$ cat src/rtl/mem_arbiter_if.sv
// Request/return bus between fetch/MEM stages, the arbiter and the memory.
// master = arbiter side, slave = pipeline and memory side.
interface mem_arbiter_if;
  logic        if_req;
  logic [15:0] if_addr;
  logic        if_cancel;
  logic        if_gnt;
  logic        if_rvalid;
  logic [15:0] if_rdata;
  logic        d_req;
  logic        d_we;
  logic [15:0] d_addr;
  logic [15:0] d_wdata;
  logic        d_gnt;
  logic        d_rvalid;
  logic [15:0] d_rdata;
  logic        mem_en;
  logic        mem_we;
  logic [15:0] mem_addr;
  logic [15:0] mem_wdata;
  logic [15:0] mem_rdata;

  modport master (
    input  if_req, if_addr, if_cancel,
    input  d_req, d_we, d_addr, d_wdata,
    input  mem_rdata,
    output if_gnt, if_rvalid, if_rdata,
    output d_gnt, d_rvalid, d_rdata,
    output mem_en, mem_we, mem_addr, mem_wdata
  );

  modport slave (
    output if_req, if_addr, if_cancel,
    output d_req, d_we, d_addr, d_wdata,
    output mem_rdata,
    input  if_gnt, if_rvalid, if_rdata,
    input  d_gnt, d_rvalid, d_rdata,
    input  mem_en, mem_we, mem_addr, mem_wdata
  );
endinterface

$ cat src/rtl/mem_arbiter.sv
// IF/D arbiter for one single-port fixed-latency memory, one access in flight.
// Optional IF anti-starvation guard: define ARB_STARVE_GUARD_EN.
module mem_arbiter #(
  parameter int MEM_LAT    = 1,
  parameter int STARVE_MAX = 3
) (
  input logic          clk,
  input logic          rst,
  mem_arbiter_if.master bus
);

  if (MEM_LAT < 1 || MEM_LAT > 4 || STARVE_MAX < 1) begin : g_bad_param
    $error("mem_arbiter: illegal parameter value");
  end

  typedef enum logic {IDLE, BUSY} state_t;

  state_t     state;
  logic [2:0] lat_cnt;
  logic       owner_d;
  logic       owner_wr;
  logic       cancel;

  logic ret;
  logic opp;
  logic pick_d;
  logic issue;
  logic dg;
  logic ig;

`ifdef ARB_STARVE_GUARD_EN
  localparam int SW = $clog2(STARVE_MAX + 1);
  logic [SW-1:0] starve_cnt;
`endif

  always_comb begin
    ret    = (state == BUSY) && (lat_cnt == 3'd1);
    opp    = !rst && ((state == IDLE) || ret);
`ifdef ARB_STARVE_GUARD_EN
    pick_d = bus.d_req &&
             !(bus.if_req && (starve_cnt == SW'(STARVE_MAX)));
`else
    pick_d = bus.d_req;
`endif
    issue  = opp && (bus.if_req || bus.d_req);
    dg     = issue && pick_d;
    ig     = issue && !pick_d;
    bus.d_gnt     = dg;
    bus.if_gnt    = ig;
    bus.mem_en    = issue;
    bus.mem_we    = dg && bus.d_we;
    bus.mem_addr  = dg ? bus.d_addr : (ig ? bus.if_addr : 16'h0);
    bus.mem_wdata = dg ? bus.d_wdata : 16'h0;
    bus.d_rvalid  = !rst && ret && owner_d;
    // a cancel arriving in the return cycle itself still kills it
    bus.if_rvalid = !rst && ret && !owner_d &&
                    !cancel && !bus.if_cancel;
  end

  always_ff @(posedge clk) begin
    if (rst) begin
      state        <= IDLE;
      lat_cnt      <= 3'd0;
      owner_d      <= 1'b0;
      owner_wr     <= 1'b0;
      cancel       <= 1'b0;
      bus.if_rdata <= 16'h0;
      bus.d_rdata  <= 16'h0;
    end else begin
      if (bus.if_rvalid)
        bus.if_rdata <= bus.mem_rdata;
      if (ret && owner_d && !owner_wr)
        bus.d_rdata <= bus.mem_rdata;
      if (issue) begin
        state    <= BUSY;
        lat_cnt  <= 3'(MEM_LAT);
        owner_d  <= pick_d;
        owner_wr <= dg && bus.d_we;
        cancel   <= 1'b0;
      end else if (ret) begin
        state   <= IDLE;
        lat_cnt <= 3'd0;
      end else if (state == BUSY) begin
        lat_cnt <= lat_cnt - 3'd1;
        if (!owner_d && bus.if_cancel)
          cancel <= 1'b1;
      end
    end
  end

`ifdef ARB_STARVE_GUARD_EN
  always_ff @(posedge clk) begin
    if (rst)
      starve_cnt <= '0;
    else if (!bus.if_req || ig)
      starve_cnt <= '0;
    else if (dg && starve_cnt != SW'(STARVE_MAX))
      starve_cnt <= starve_cnt + 1'b1;
  end
`endif

endmodule
$ cat src/flat_wrapper.sv
// flat-port wrapper written by rule: the top's interface ports become plain ports
module mem_arbiter_flat 
#(
  parameter int MEM_LAT    = 1,
  parameter int STARVE_MAX = 3
)
  (clk, rst, bus_if_req, bus_if_addr, bus_if_cancel, bus_d_req, bus_d_we, bus_d_addr, bus_d_wdata, bus_mem_rdata, bus_if_gnt, bus_if_rvalid, bus_if_rdata, bus_d_gnt, bus_d_rvalid, bus_d_rdata, bus_mem_en, bus_mem_we, bus_mem_addr, bus_mem_wdata);
  mem_arbiter_if bus_i ();
  input logic clk;
  input logic rst;
  input wire logic [$bits(bus_i.if_req)-1:0] bus_if_req;
  input wire logic [$bits(bus_i.if_addr)-1:0] bus_if_addr;
  input wire logic [$bits(bus_i.if_cancel)-1:0] bus_if_cancel;
  input wire logic [$bits(bus_i.d_req)-1:0] bus_d_req;
  input wire logic [$bits(bus_i.d_we)-1:0] bus_d_we;
  input wire logic [$bits(bus_i.d_addr)-1:0] bus_d_addr;
  input wire logic [$bits(bus_i.d_wdata)-1:0] bus_d_wdata;
  input wire logic [$bits(bus_i.mem_rdata)-1:0] bus_mem_rdata;
  output wire logic [$bits(bus_i.if_gnt)-1:0] bus_if_gnt;
  output wire logic [$bits(bus_i.if_rvalid)-1:0] bus_if_rvalid;
  output wire logic [$bits(bus_i.if_rdata)-1:0] bus_if_rdata;
  output wire logic [$bits(bus_i.d_gnt)-1:0] bus_d_gnt;
  output wire logic [$bits(bus_i.d_rvalid)-1:0] bus_d_rvalid;
  output wire logic [$bits(bus_i.d_rdata)-1:0] bus_d_rdata;
  output wire logic [$bits(bus_i.mem_en)-1:0] bus_mem_en;
  output wire logic [$bits(bus_i.mem_we)-1:0] bus_mem_we;
  output wire logic [$bits(bus_i.mem_addr)-1:0] bus_mem_addr;
  output wire logic [$bits(bus_i.mem_wdata)-1:0] bus_mem_wdata;
  assign bus_i.if_req = bus_if_req;
  assign bus_i.if_addr = bus_if_addr;
  assign bus_i.if_cancel = bus_if_cancel;
  assign bus_i.d_req = bus_d_req;
  assign bus_i.d_we = bus_d_we;
  assign bus_i.d_addr = bus_d_addr;
  assign bus_i.d_wdata = bus_d_wdata;
  assign bus_i.mem_rdata = bus_mem_rdata;
  assign bus_if_gnt = bus_i.if_gnt;
  assign bus_if_rvalid = bus_i.if_rvalid;
  assign bus_if_rdata = bus_i.if_rdata;
  assign bus_d_gnt = bus_i.d_gnt;
  assign bus_d_rvalid = bus_i.d_rvalid;
  assign bus_d_rdata = bus_i.d_rdata;
  assign bus_mem_en = bus_i.mem_en;
  assign bus_mem_we = bus_i.mem_we;
  assign bus_mem_addr = bus_i.mem_addr;
  assign bus_mem_wdata = bus_i.mem_wdata;
  mem_arbiter #(.MEM_LAT(MEM_LAT), .STARVE_MAX(STARVE_MAX)) u_core (.clk(clk), .rst(rst), .bus(bus_i));
endmodule
$ cat config.mk
export PLATFORM = ihp-sg13g2
export DESIGN_NAME = mem_arbiter_flat
export DESIGN_NICKNAME = d
export VERILOG_FILES = /design/src/rtl/mem_arbiter_if.sv /design/src/rtl/mem_arbiter.sv /design/src/flat_wrapper.sv
export SDC_FILE = /design/constraint.sdc
export NUM_CORES = 1
export LEC_CHECK = 0
export ABC_AREA = 1
export BUFFER_PORTS_ARGS = -buffer_cell sg13g2_buf_1
export CORE_UTILIZATION = 49
export CTS_CLUSTER_SIZE = 7
export DETAILED_ROUTE_END_ITERATION = 10
export GPL_TIMING_DRIVEN = 1
export PLACE_DENSITY_LB_ADDON = 0.12
export SLEW_MARGIN = 20
export SYNTH_ARGS = -nofsm -noshare
export SYNTH_HDL_FRONTEND = slang
export SYNTH_SLANG_ARGS = --single-unit
$ cat constraint.sdc
create_clock -name clk -period 2.3 [get_ports clk]
set_clock_uncertainty 0.1 [all_clocks]
set_input_delay 0.345 -clock clk [delete_from_list [all_inputs] [get_ports clk]]
set_output_delay 0.345 -clock clk [all_outputs]
set_load 0.02 [all_outputs]
Word-level counts from Yosys, hierarchy flattened --
Cells that the tools add are included.
Storage, ports and cells: register bits 39, latch bits 0, bits in writable memories 0, bits in read-only memories 0, word-level logic and storage cells 47, memories 0
Cells by class: $add $sub $neg 1, multiply operators 0, div/mod/pow operators 0, magnitude comparators 0, equal/unequal tests 1, shifts and indexed selects 0, muxes and demuxes 8, bitwise logic cells 2, reduce and logical (&&, ||, !) cells 27
Operators with widths (count):
- 16-bit 2-to-1 mux | 3
- 1-bit logical AND | 14
- 1-bit logical NOT | 6
- 1-bit 2-to-1 mux | 5
- 3-bit by 1-bit equality test with 1-bit output, second input constant | 1
- 3-bit AND reduction | 1
- 3-bit nonzero test | 1
- 3-bit OR reduction | 1
- 3-bit by 1-bit subtractor with 3-bit output, second input constant | 1
- 1-bit logical OR | 2
- 1-bit NOT | 2
- 2-bit nonzero test | 1
- 2-bit OR reduction | 1

Longest topological paths before layout --
Gate-level depths: netlist (run 1).
word-level depth 8, mapped depth 9, mapped depth without buffers 8

Worst setup path after synthesis (run 1) --
Ideal clock, no wire load.
kind input -> output, start in rst, end out bus_mem_addr[10], arrival time 1.043 ns, slack 0.812 ns, stages 6, buffers on the path 2, cell sequence inv_2 -> nor2b_2 -> nand3_1 -> buf_2 -> buf_2 -> o21ai_1
Between the ends: cells in the longest elaborated chain, start to end 6, elaborated cells on any way between the ends 7
RTL lines:
- start, declared | line flat_wrapper.sv:10 | input logic rst;
- 1-bit logical NOT * | line mem_arbiter.sv:38 | opp = !rst && ((state == IDLE) || ret);
- 1-bit logical AND * | line mem_arbiter.sv:38
- 1-bit logical AND * | line mem_arbiter.sv:45 | issue = opp && (bus.if_req || bus.d_req);
- 1-bit logical AND | line mem_arbiter.sv:47 | ig = issue && !pick_d;
- 16-bit 2-to-1 mux | line mem_arbiter.sv:52 | bus.mem_addr = dg ? bus.d_addr : (ig ? bus.if_addr : 16'h0);
- 16-bit 2-to-1 mux * | line mem_arbiter.sv:52
- end, declared | line flat_wrapper.sv:27 | output wire logic [$bits(bus_i.mem_addr)-1:0] bus_mem_addr;
Mark *: on every way between the ends. The rest lies on a longest branch, timed or not.

Final worst setup path (run 1) --
start reg u_core.lat_cnt[0], end out bus_mem_addr[2]
Between the ends: cells in the longest elaborated chain, start to end 8, elaborated cells on any way between the ends 9
RTL lines:
- start, declared | line mem_arbiter.sv:19 | logic [2:0] lat_cnt;
- start signal, assigned | line mem_arbiter.sv:76 | lat_cnt <= 3'(MEM_LAT);
- start signal, assigned | line mem_arbiter.sv:84 | lat_cnt <= lat_cnt - 3'd1;
- 3-bit by 1-bit equality test with 1-bit output * | line mem_arbiter.sv:37 | ret = (state == BUSY) && (lat_cnt == 3'd1);
- 1-bit logical AND * | line mem_arbiter.sv:37
- 1-bit logical OR * | line mem_arbiter.sv:38
- 1-bit logical AND * | line mem_arbiter.sv:38
- 1-bit logical AND * | line mem_arbiter.sv:45
- 1-bit logical AND | line mem_arbiter.sv:47
- 16-bit 2-to-1 mux | line mem_arbiter.sv:52
- 16-bit 2-to-1 mux * | line mem_arbiter.sv:52
Marked as above.

==> metrics.md, run 1 <==
| Metric | Value |
|---|---|
| Design Power | `around 1.4 mW` |
| CORE AREA | `between 7000 and 8000 um2` |
| Metal2 WL | `~4200 um` |
| Sequential share of power | `0.673` |
| DP HPWL | `approximately 7500 um` |
| Largest net degree at the start of global routing | `9` |
| CTS Root Cell | `buf_4` |
| Synth unique cells | `22` |
| Count leader, synth | `inv_1` |
| Metal4 wire length | `75 um` |
| Worst-skew pair later-pin latency | `around 0.22 ns` |
| Initial antenna violation count | `0` |
| CTS hold repair buffers | `0` |
| Final nets | `between 500 and 600` |
| Setup violators final | `0` |
| Die Y | `approximately 120 um` |
| P_int | `around 1.2 mW` |
| Layout area overhead | `37.99%` |
| Clock power frac | `0.204` |
| Sequential element share of the synthesized area | `0.5089` |
| Max Fclk | `519.7 MHz` |
| DRC violations left | `0` |
| RSZ-0062 raised after global routing | `false` |
| Synth cell count leaders | `inv_1 (59), o21ai_1 (49), dfrbpq_1 (39)` |
| Syn Std Cell Area | `approximately 3800 um2` |
| I/O pins | `140` |
| ANT cells | `0` |
| Num rows | `22` |
| Critical path data required time | `approximately 1.9 ns` |
| Min-Delay Path Class | `flip-flop to flip-flop` |
| Initial Util | `0.5196` |
| Post-Synthesis Cells | `259` |
| Synth top area cells | `dfrbpq_1 (51%), o21ai_1 (12%), inv_1 (8.6%), a21oi_1 (4.8%), nand3_1 (4.8%)` |
| # Taps | `0` |
| Fin. max-slew vios | `0` |
| Area share of the largest cell type after synthesis | `0.5089` |
| Leak | `~150 nW` |
| Die Wd | `roughly 120 um` |
| Maximum VDD drop | `approximately 2.7 mV` |
| I/O Buffers | `~140` |
| 1st-iter DRT viols | `between 60 and 70` |
| Status | `completed` |
| Setup CP Type | `flip-flop to primary output` |
| Final Hold Fails | `0` |
| WL final | `~8700 um` |
| Leading area contributor after synthesis | `dfrbpq_1` |
| Critical path launch point type | `flip-flop` |
| Clk slew on worst S/H paths | `approximately 0.04 ns` |
| Metal3 WL | `roughly 4500 um` |
| First-pass GRT wire length | `~13000 um` |
| Switching share of power | `0.1841` |
| Crit end category | `primary output` |
| Fin util | `0.7170` |
| Combinational fraction of design power | `0.123` |
| Die Area | `between 15000 and 20000 um2` |
| Crit path DAT | `1.48 ns` |
| Synth warn | `1` |
| CTS tree | `built` |
| Post-CTS Setup Inserts | `0` |
| Clk sinks | `39` |
| Global-route congestion overflow total | `0` |
| Share of cells above drive strength 1 | `0.07947` |
| CTS resizes | `0` |
| Max-Slew Margin vs Limit | `0.8813` |
| Fin crit period | `about 1.9 ns` |
| Total GRT Usage | `0.08012` |
| Crit-path max FO | `8` |
| Power Dens Cells | `272.9 nW/um2` |
| Pre-antenna DRT Iters | `4` |
| Pins over their fanout limit | `0` |
| MaxCap Viol Count | `0` |
| Avg Synthesized Cell Area | `approximately 14 um2` |
| CTS max path bufs | `2` |
| TNS Setup | `0 ns` |
| RD Place Congestion | `about 0.62` |
| DR vias/cell | `roughly 4.4` |
| Total CTS buffers | `9` |
| Psw | `0.2603 mW` |
| CTS H-tree lvls | `3` |
| DR vias | `1994` |
| DR WL/cell | `roughly 19 um` |
| Most used DFF post-synth | `dfrbpq_1` |
| Final ANT Viol Nets | `0` |
| Vias in the first global route | `2174` |
| Tcrit/Tclk final | `0.8367` |
| Yosys reg bits | `39` |
| Slew @ Worst Pin | `a little under 0.3 ns` |
==> cells in the final DEF (no fill, tap or decap) <==
cell type,netlist,final
nor2_1,5,5
xnor2_1,2,2
nor2b_2,11,11
buf_1,4,159
buf_4,0,9
a21oi_1,20,20
nand2_2,9,9
nand3_1,20,20
dfrbpq_1,39,39
inv_2,2,2
o21ai_1,49,49
inv_1,59,60
inv_4,2,2
nand2_1,15,15
nor2b_1,6,6
tiehi,1,39
nand2b_1,1,1
nor2_2,2,2
nor4_1,1,1
nor3_1,1,1
a21oi_2,1,1
==> critical path: stages, from the launching register on <==
cell and delay [ns]:
dfrbpq_1 0.23, inv_4 0.04, nor2_2 0.07, a21oi_2 0.09, nor2b_2 0.10, nand3_1 0.28, buf_1 0.20, o21ai_1 0.11
buf_1 0.15
==> power by group through the flow <==
stage,Sequential [mW],Clock (mW),Combinational (mW)
4_1_cts,0.951,0.296,0.175
3_3_place_gp,0.962,0,0.171
2_1_floorplan,0.967,0,0.104
3_5_place_dp,0.962,0,0.174
6_report,0.951,0.288,0.174
5_1_grt,0.952,0.322,0.195
==> routing by layer <==
layer   vias up  track usage  share of wire
Metal5        -            0              0
Metal4        0            0         0.0086
Metal3       14       0.1408           0.51
Metal2      791       0.1846           0.48
Metal1     1189            -              -
==> final cells by class <==
class / instances / area (um2)
Timing Repair Buffer: 159 / 1154
Inverter: 63 / 357.4
Fill cell: 381 / 2045
Clock buffer: 9 / 130.6
Sequential cell: 39 / 1911
Tie cell: 39 / 283.0
Clock inverter: 1 / 5.443
Multi-Input combinational cell: 143 / 1339
==> logic make-up after synthesis <==
family | Yosys count | share of synthesized area
flip-flops | 39 | 0.5089
other | 1 | 0.001933
buffers and inverters | 76 | 0.1324
AND/OR/NAND/NOR | 71 | 0.1783
AO/OA/AOI/OAI | 70 | 0.1706
XOR/XNOR | 2 | 0.007733
==> per-stage QoR <==
step	std cells	hold slack (ns)	area, um2	setup WS (ns)
floorplan	297	0.1672	4030	0.8122
global placement	443	0.1722	5044	0.4790
detailed placement	443	0.1767	5044	0.4397
CTS	453	0.1883	5180	0.3724
global route	453	0.1931	5180	0.2005
finish	453	0.1834	5180	0.3756
==> registers in the layout (all words and copies together) (netlist names) <==
register             count
u_core.lat_cnt           3
u_core.state             1
u_core.bus.if_rdata     16
u_core.bus.d_rdata      16
u_core.owner_d           1
u_core.cancel            1
u_core.owner_wr          1
==> worst paths after layout <==
check                                     start  slack, ns  cells past startpoint                            endpoint
max              u_core.lat_cnt[0]$_SDFFE_PP0P_       0.38                      8                     bus_mem_addr[2]
min          u_core.bus.d_rdata[0]$_SDFFE_PP0P_       0.18                      2  u_core.bus.d_rdata[0]$_SDFFE_PP0P_
max reg2reg      u_core.lat_cnt[0]$_SDFFE_PP0P_       0.92                      9  u_core.bus.d_rdata[6]$_SDFFE_PP0P_
min reg2reg  u_core.bus.d_rdata[0]$_SDFFE_PP0P_       0.18                      2  u_core.bus.d_rdata[0]$_SDFFE_PP0P_
Power figures use the tool's default switching activity.
==> run 2, diff against run 1 <==
--- a/config.mk
+++ b/config.mk
@@ -5,9 +5,9 @@
 export SDC_FILE = /design/constraint.sdc
 export NUM_CORES = 1
 export LEC_CHECK = 0
-export ABC_AREA = 1
+export ABC_AREA = 0
 export BUFFER_PORTS_ARGS = -buffer_cell sg13g2_buf_1
-export CORE_UTILIZATION = 49
+export CORE_UTILIZATION = 45
 export CTS_CLUSTER_SIZE = 7
 export DETAILED_ROUTE_END_ITERATION = 10
 export GPL_TIMING_DRIVEN = 1
==> constraint.sdc (replaced) <==
create_clock -name clk -period 1.9 [get_ports clk]
set_clock_uncertainty 0.1 [all_clocks]
set_input_delay 0.285 -clock clk [delete_from_list [all_inputs] [get_ports clk]]
set_output_delay 0.285 -clock clk [all_outputs]
set_load 0.02 [all_outputs]
==> run 2 against run 1 <==
Register-to-register slack got worse by 0.46 ns. Critical path depth fell by 2. Non-clock buffer count is 1 higher. Combinational power up 75%. Global-route usage shrank 0.056 points. Worst hold slack got worse by 0.045 ns. Critical endpoint is now bus_mem_wdata[3]. Highest routed layer unchanged.
==> metrics.md, run 2 <==
| Metric | Value |
|---|---|
| Layout area overhead | `36.79%` |
| Post-Synthesis Cells | `234 (-9.7%)` |
| Post-placement cell count | `414 (-6.5%)` |
| Synth cell count leaders | `dfrbpq_1 (39), nand2_1 (34), nor2_1 (28)` |
| Combinational fraction of design power | `0.165 (+0.042)` |
| 1st-iter DRT viols | `59 (-6.3%)` |
| Die Y | `126.8 um (+3.5%)` |
| RD Place Congestion | `0.6142 (-1.6%)` |
| DR WL/cell | `22.08 um (+15%)` |
| Most common cell after layout, fill and taps aside | `buf_1` |
| MaxCap Viol Count | `0 (unchanged)` |
| Pre-antenna DRT Iters | `4 (unchanged)` |
| Setup violators final | `0 (unchanged)` |
| Total CTS buffers | `9 (unchanged)` |
| Initial Util | `0.4783 (-0.04133)` |
| Avg Synthesized Cell Area | `16.21 um2 (+12%)` |
| Max-Slew Margin vs Limit | `0.8614 (-0.01991)` |
| CTS tree | `built` |
| I/O pins | `140 (unchanged)` |
| CTS resizes | `0 (unchanged)` |
| ANT cells | `0 (unchanged)` |
| First-pass GRT wire length | `13910 um (+3.4%)` |
| Critical path data required time | `1.51 ns (-0.35 ns)` |
| Final nets | `495 (-5.5%)` |
| Vias in the first global route | `2134 (-1.8%)` |
| CTS H-tree lvls | `3 (unchanged)` |
| Pins over their fanout limit | `0 (unchanged)` |
| DP HPWL | `7989 um (+6.4%)` |
| Post-CTS Setup Inserts | `0 (unchanged)` |
| Fin crit period | `~1.7 ns` |
| Setup CP Type | `flip-flop to primary output` |
| Maximum VDD drop | `3.151 mV (+16%)` |
| Crit-path max FO | `8 (unchanged)` |
| Power Dens Cells | `354.7 nW/um2 (+30%)` |
| CORE AREA | `7929 um2 (+9.7%)` |
| Most frequent cells in the layout | `buf_1 (160), dfrbpq_1 (39), tiehi (39)` |
| Max Fclk | `599.2 MHz` |
| Worst-skew pair later-pin latency | `0.22 ns (about the same)` |
| Area share of the largest cell type after synthesis | `0.5039 (-0.005023)` |
| Leak | `191.7 nW (+32%)` |
| Worst r2r src | `u_core.lat_cnt[0]$_SDFFE_PP0P_` |
| Share of cells above drive strength 1 | `0.03066 (-0.04881)` |
| TNS Setup | `0 ns (unchanged)` |
| Clk slew on worst S/H paths | `0.04 ns (about the same)` |
| Top flop regs | `u_core.bus.d_rdata: 16 flops, u_core.bus.if_rdata: 16 flops, u_core.lat_cnt: 3 flops` |
| Hold Path Depth | `3 (+1)` |
| Fin. max-slew vios | `0 (unchanged)` |
| Largest net degree at the start of global routing | `9 (unchanged)` |
| Finished Layout Cells | `424 (-6.4%)` |
| Switching share of power | `0.2053 (+0.02114)` |
| Final Hold Fails | `0 (unchanged)` |
| Worst Reg2Reg Path Length in Cells | `5 (-4)` |
| Count leader, synth | `dfrbpq_1` |
| Min-Delay Path Class | `input port to flip-flop` |
| Psw | `0.3777 mW (+45%)` |
| Die Area | `16080 um2 (+7.1%)` |
| Clk sinks | `39 (unchanged)` |
| CTS Root Cell | `buf_4` |
| Synth unique cells | `25 (+14%)` |
| DRC violations left | `0 (unchanged)` |
| CTS hold repair buffers | `0 (unchanged)` |
| I/O Buffers | `139 (unchanged)` |
| RSZ-0062 raised after global routing | `false` |
| DR vias | `2031 (+1.9%)` |
| HP Start | `bus_mem_rdata[1]` |
| DR vias/cell | `4.790 (+8.8%)` |
| WL final | `9364 um (+7.9%)` |
| Synth top area cells | `dfrbpq_1 (50%), mux2_1 (7.7%), nand2_1 (6.5%), nor2_1 (5.4%), a22oi_1 (5.2%)` |
| Die Wd | `126.8 um (+3.5%)` |
| Crit end category | `primary output` |
| Total GRT Usage | `0.07956 (-0.0005609)` |
| Global-route congestion overflow total | `0 (unchanged)` |
| Synth warn | `1 (unchanged)` |
| Worst Hold End | `u_core.bus.d_rdata[1]$_SDFFE_PP0P_` |
| Initial antenna violation count | `0 (unchanged)` |
| FF-to-FF setup slack | `0.46 ns (-0.46 ns)` |
| Num rows | `23 (+4.5%)` |
| Crit path DAT | `1.28 ns (-0.20 ns)` |
| P_int | `1.462 mW (+27%)` |
| Yosys reg bits | `39 (unchanged)` |
| Status | `completed` |
| # Taps | `0 (unchanged)` |
| Tcrit/Tclk final | `0.8783` |
| Slew @ Worst Pin | `0.3476 ns (+0.04994 ns)` |
| Leading area contributor after synthesis | `dfrbpq_1` |
| Critical path launch point type | `flip-flop` |
| Final ANT Viol Nets | `0 (unchanged)` |
| Clock power frac | `0.189 (-0.015)` |
| CTS max path bufs | `2 (unchanged)` |
| Critical R2R Capture | `u_core.bus.if_rdata[6]$_SDFFE_PP0P_` |
| Most used DFF post-synth | `dfrbpq_1` |
| Sequential element share of the synthesized area | `0.5039 (-0.005023)` |
| Sequential share of power | `0.645 (-0.028)` |
| Syn Std Cell Area | `3792 um2 (+1.0%)` |
run 2: metrics by stage:
| stage | util | worst slack [ns] | hold slack [ns] | cell area (um2) | power, mW |
|---|---|---|---|---|---|
| CTS | 0.6542 | 0.2075 | 0.1324 | 5187 | 1.854 |
| global route | 0.6542 | 0.07803 | 0.1256 | 5187 | 1.915 |
| floorplan | - | 0.5834 | 0.2249 | 4068 | 1.395 |
| detailed placement | 0.6371 | 0.3837 | 0.1913 | 5051 | 1.505 |
| finish | 0.6542 | 0.2312 | 0.1389 | 5187 | 1.840 |
| global placement | 0.6371 | 0.4032 | 0.1857 | 5051 | 1.499 |
run 2: worst max-delay path: stages, from the launching register on:
cell      delay [ns]
dfrbpq_1        0.26
nor2b_1         0.15
a21oi_2         0.12
nor2_2          0.12
buf_1           0.16
and2_1          0.12
buf_1           0.13
run 2: area by class of cell:
type                    count  area, um2
clock buffers               9      130.6
clock inverters             1      5.443
fillers                   422       2742
inverters                   3      16.33
multi-input cells         173       1680
flip-flops and latches     39       1911
tie cells                  39      283.0
repair buffers            160       1161
run 2: power groups by stage:
stage / Combinational (mW) / Sequential (mW) / Clock, mW
after floorplan: 0.186 / 1.21 / 0
after global placement: 0.300 / 1.20 / 0
after detailed placement: 0.304 / 1.20 / 0
after CTS: 0.306 / 1.19 / 0.361
after global routing: 0.333 / 1.19 / 0.391
final: 0.304 / 1.19 / 0.348
run 2: routing by layer:
layer   track usage  vias to the layer above  wire [um]
Metal4            0                        0        220
Metal1            -                     1147          -
Metal5            0                        -          0
Metal2       0.2137                      848       5426
Metal3       0.1165                       36       3718
run 2: kinds of logic after synthesis:
| logic type | share of synthesized area |
|---|---|
| AO/OA/AOI/OAI | 0.1123 |
| other | 0.001914 |
| AND/OR/NAND/NOR | 0.2426 |
| flip-flops | 0.5039 |
| XOR/XNOR | 0.01149 |
| buffers and inverters | 0.05121 |
| multiplexers | 0.07657 |
run 2: how the worst max path moves through the flow:
stage                                    from                             endpoint  slack, ns
2_1_floorplan                             rst                    bus_mem_wdata[10]       0.58
3_3_place_gp                              rst  u_core.bus.if_rdata[3]$_SDFFE_PP0P_       0.40
3_5_place_dp                              rst  u_core.bus.if_rdata[3]$_SDFFE_PP0P_       0.38
4_1_cts        u_core.lat_cnt[0]$_SDFFE_PP0P_                     bus_mem_wdata[3]       0.21
5_1_grt        u_core.lat_cnt[0]$_SDFFE_PP0P_                    bus_mem_wdata[13]       0.08
6_report       u_core.lat_cnt[0]$_SDFFE_PP0P_                     bus_mem_wdata[3]       0.23
==> run 3, diff against run 2 <==
--- a/config.mk
+++ b/config.mk
@@ -8,10 +8,11 @@
 export ABC_AREA = 0
 export BUFFER_PORTS_ARGS = -buffer_cell sg13g2_buf_1
 export CORE_UTILIZATION = 45
-export CTS_CLUSTER_SIZE = 7
+export CTS_CLUSTER_DIAMETER = 100
 export DETAILED_ROUTE_END_ITERATION = 10
 export GPL_TIMING_DRIVEN = 1
 export PLACE_DENSITY_LB_ADDON = 0.12
+export REMOVE_ABC_BUFFERS = 1
 export SLEW_MARGIN = 20
 export SYNTH_ARGS = -nofsm -noshare
 export SYNTH_HDL_FRONTEND = slang
==> run 3 against run 2 <==
Sequential cell count unchanged. Clock power about the same. Sequential power barely moved. First-iteration DRC count is 10% lower. Global-route usage is 0.22 points higher. Utilization rose by 0.14 points. Sequential share of layout area shrank 0.077 points. Largest cell class unchanged. Via count fell by 1.5%. Critical path depth is the same. Worst setup slack worse by 0.062 ns.
==> metrics.md, run 3 (synthesized netlist as in run 2, its figures left out) <==
| Metric | Value |
|---|---|
| Pre-antenna DRT Iters | `4 (unchanged)` |
| DRC violations left | `0 (unchanged)` |
| RSZ-0062 raised after global routing | `false` |
| Final nets | `496 (+0.20%)` |
| 1st-iter DRT viols | `53 (-10%)` |
| First-pass GRT wire length | `14390 um (+3.4%)` |
| Post-placement cell count | `415 (+0.24%)` |
| WL final | `9281 um (-0.89%)` |
| CTS tree | `built` |
| Max Fclk | `577.8 MHz (-3.6%)` |
| Pins over their fanout limit | `0 (unchanged)` |
| CTS hold repair buffers | `0 (unchanged)` |
| Tcrit/Tclk final | `0.9109 (+0.03255)` |
| TNS Setup | `0 ns (unchanged)` |
| Most common cell after layout, fill and taps aside | `buf_1` |
| Fin crit period | `1.731 ns (+0.06184 ns)` |
| Fin. max-slew vios | `0 (unchanged)` |
| Num rows | `23 (unchanged)` |
| WHS | `0.1389 ns (+0.00003400 ns)` |
| Metal4 wire length | `155 um (-30%)` |
| CTS H-tree lvls | `3 (unchanged)` |
| Design Power | `1.840 mW (about the same)` |
| DR WL/cell | `21.84 um (-1.1%)` |
| Initial antenna violation count | `0 (unchanged)` |
| Post-CTS Setup Inserts | `0 (unchanged)` |
| Largest net degree at the start of global routing | `9 (unchanged)` |
| Share of cells above drive strength 1 | `0.03529 (+0.004634)` |
| Worst path most repeated cell | `buf_1` |
| # Taps | `0 (unchanged)` |
| Crit end category | `primary output` |
| Critical path launch point type | `flip-flop` |
| DR vias/cell | `4.706 (-1.8%)` |
| CORE AREA | `7929 um2 (unchanged)` |
| Crit path DAT | `1.35 ns (+0.07 ns)` |
| Crit-path max FO | `8 (unchanged)` |
| Max-Slew Margin vs Limit | `0.8633 (+0.001960)` |
| Setup violators final | `0 (unchanged)` |
| MaxCap Viol Count | `0 (unchanged)` |
| I/O pins | `140 (unchanged)` |
| Global-route congestion overflow total | `0 (unchanged)` |
| Die Wd | `126.8 um (unchanged)` |
| Worst-skew pair later-pin latency | `0.22 ns (about the same)` |
| RD Place Congestion | `0.6089 (-0.86%)` |
| DP HPWL | `8009 um (+0.25%)` |
| Metal3 WL | `4220 um (+14%)` |
| Maximum VDD drop | `5.938 mV (+88%)` |
| Top flop regs | `u_core.bus.d_rdata: 16 flops, u_core.bus.if_rdata: 16 flops, u_core.lat_cnt: 3 flops` |
| CTS resizes | `0 (unchanged)` |
| Slowest cell on the critical path | `dfrbpq_1` |
| Setup CP Type | `flip-flop to primary output` |
| ANT cells | `0 (unchanged)` |
| Total GRT Usage | `0.08180 (+0.002247)` |
| I/O Buffers | `139 (unchanged)` |
| Most frequent cells in the layout | `buf_1 (159), dfrbpq_1 (39), tiehi (39)` |
| Vias in the first global route | `2234 (+4.7%)` |
| Final Hold Fails | `0 (unchanged)` |
| Die Area | `16080 um2 (unchanged)` |
| Clk slew on worst S/H paths | `0.04 ns (about the same)` |
| Critical Path, Cell by Cell | `nor2b_1 -> a21oi_2 -> nor2_2 -> buf_1 -> and2_1 -> buf_1` |
| Slowest stage delay, CP | `0.27 ns (about the same)` |
| CTS Root Cell | `buf_4` |
| CTS max path bufs | `2 (unchanged)` |
| Total CTS buffers | `9 (unchanged)` |
| Final ANT Viol Nets | `0 (unchanged)` |
| Leak | `185.6 nW (-3.2%)` |
| Power Dens Cells | `354.0 nW/um2 (-0.19%)` |
| Min-Delay Path Class | `input port to flip-flop` |
| Status | `completed` |
| Layout area overhead | `37.08%` |
| Slew @ Worst Pin | `0.3427 ns (-0.004914 ns)` |
| Metal2 WL | `4906 um (-9.6%)` |
| Critical path data required time | `1.51 ns (about the same)` |
| Finished Layout Cells | `425 (+0.24%)` |
| Clk sinks | `39 (unchanged)` |
| Die Y | `126.8 um (unchanged)` |
| Initial Util | `0.4783 (unchanged)` |
| DR vias | `2000 (-1.5%)` |
==> run 3: cell types whose count changed in the layout (fill, tap and decap cells not counted), sizes merged <==
cell  change
buf       +1
==> run 3: report_power, final <==
part           internal, mW  switching (mW)  total (mW)
logic                 0.122           0.183       0.305
clock network         0.175           0.174       0.349
registers              1.17          0.0205        1.19
==> run 3: worst paths after layout <==
kind | from | endpoint | slack (ns) | cells past startpoint
hold / removal | bus_mem_rdata[8] | u_core.bus.d_rdata[8]$_SDFFE_PP0P_ | 0.14 | 3
setup reg to reg | u_core.lat_cnt[0]$_SDFFE_PP0P_ | u_core.bus.if_rdata[7]$_SDFFE_PP0P_ | 0.59 | 5
setup / recovery | u_core.lat_cnt[0]$_SDFFE_PP0P_ | bus_mem_wdata[7] | 0.17 | 6
hold reg to reg | u_core.bus.d_rdata[12]$_SDFFE_PP0P_ | u_core.bus.d_rdata[12]$_SDFFE_PP0P_ | 0.20 | 2
==> run 3: through the flow <==
step                      instance area [um2]  setup WS [ns]    util
after global placement                   5062         0.3543  0.6384
after detailed placement                 5062         0.3386  0.6384
after floorplan                          3890         0.1127       -
after CTS                                5198         0.1481  0.6556
after global routing                     5198        0.01062  0.6556
final                                    5198         0.1693  0.6556
==> run 3: critical path: cells and delay by family (launching register included) <==
family / cells / cell delay, ns
buffers and inverters: 2 / 0.29
and+or+nand+nor: 3 / 0.42
DFF: 1 / 0.27
AOI/OAI and AO/OA: 1 / 0.14
==> run 3: cell type report <==
type | instances | area [um2]
fillers | 442 | 2731
clock buffers | 9 | 130.6
multi-input cells | 173 | 1680
flip-flops and latches | 39 | 1911
tie cells | 39 | 283.0
clock inverters | 1 | 5.443
repair buffers | 161 | 1172
inverters | 3 | 16.33
==> run 3: metal layers <==
layer,vias up,GRT usage,part of all wire
Metal1,1149,-,-
Metal2,830,0.2048,0.53
Metal3,21,0.1297,0.45
Metal5,-,0,0
Metal4,0,0.001781,0.017
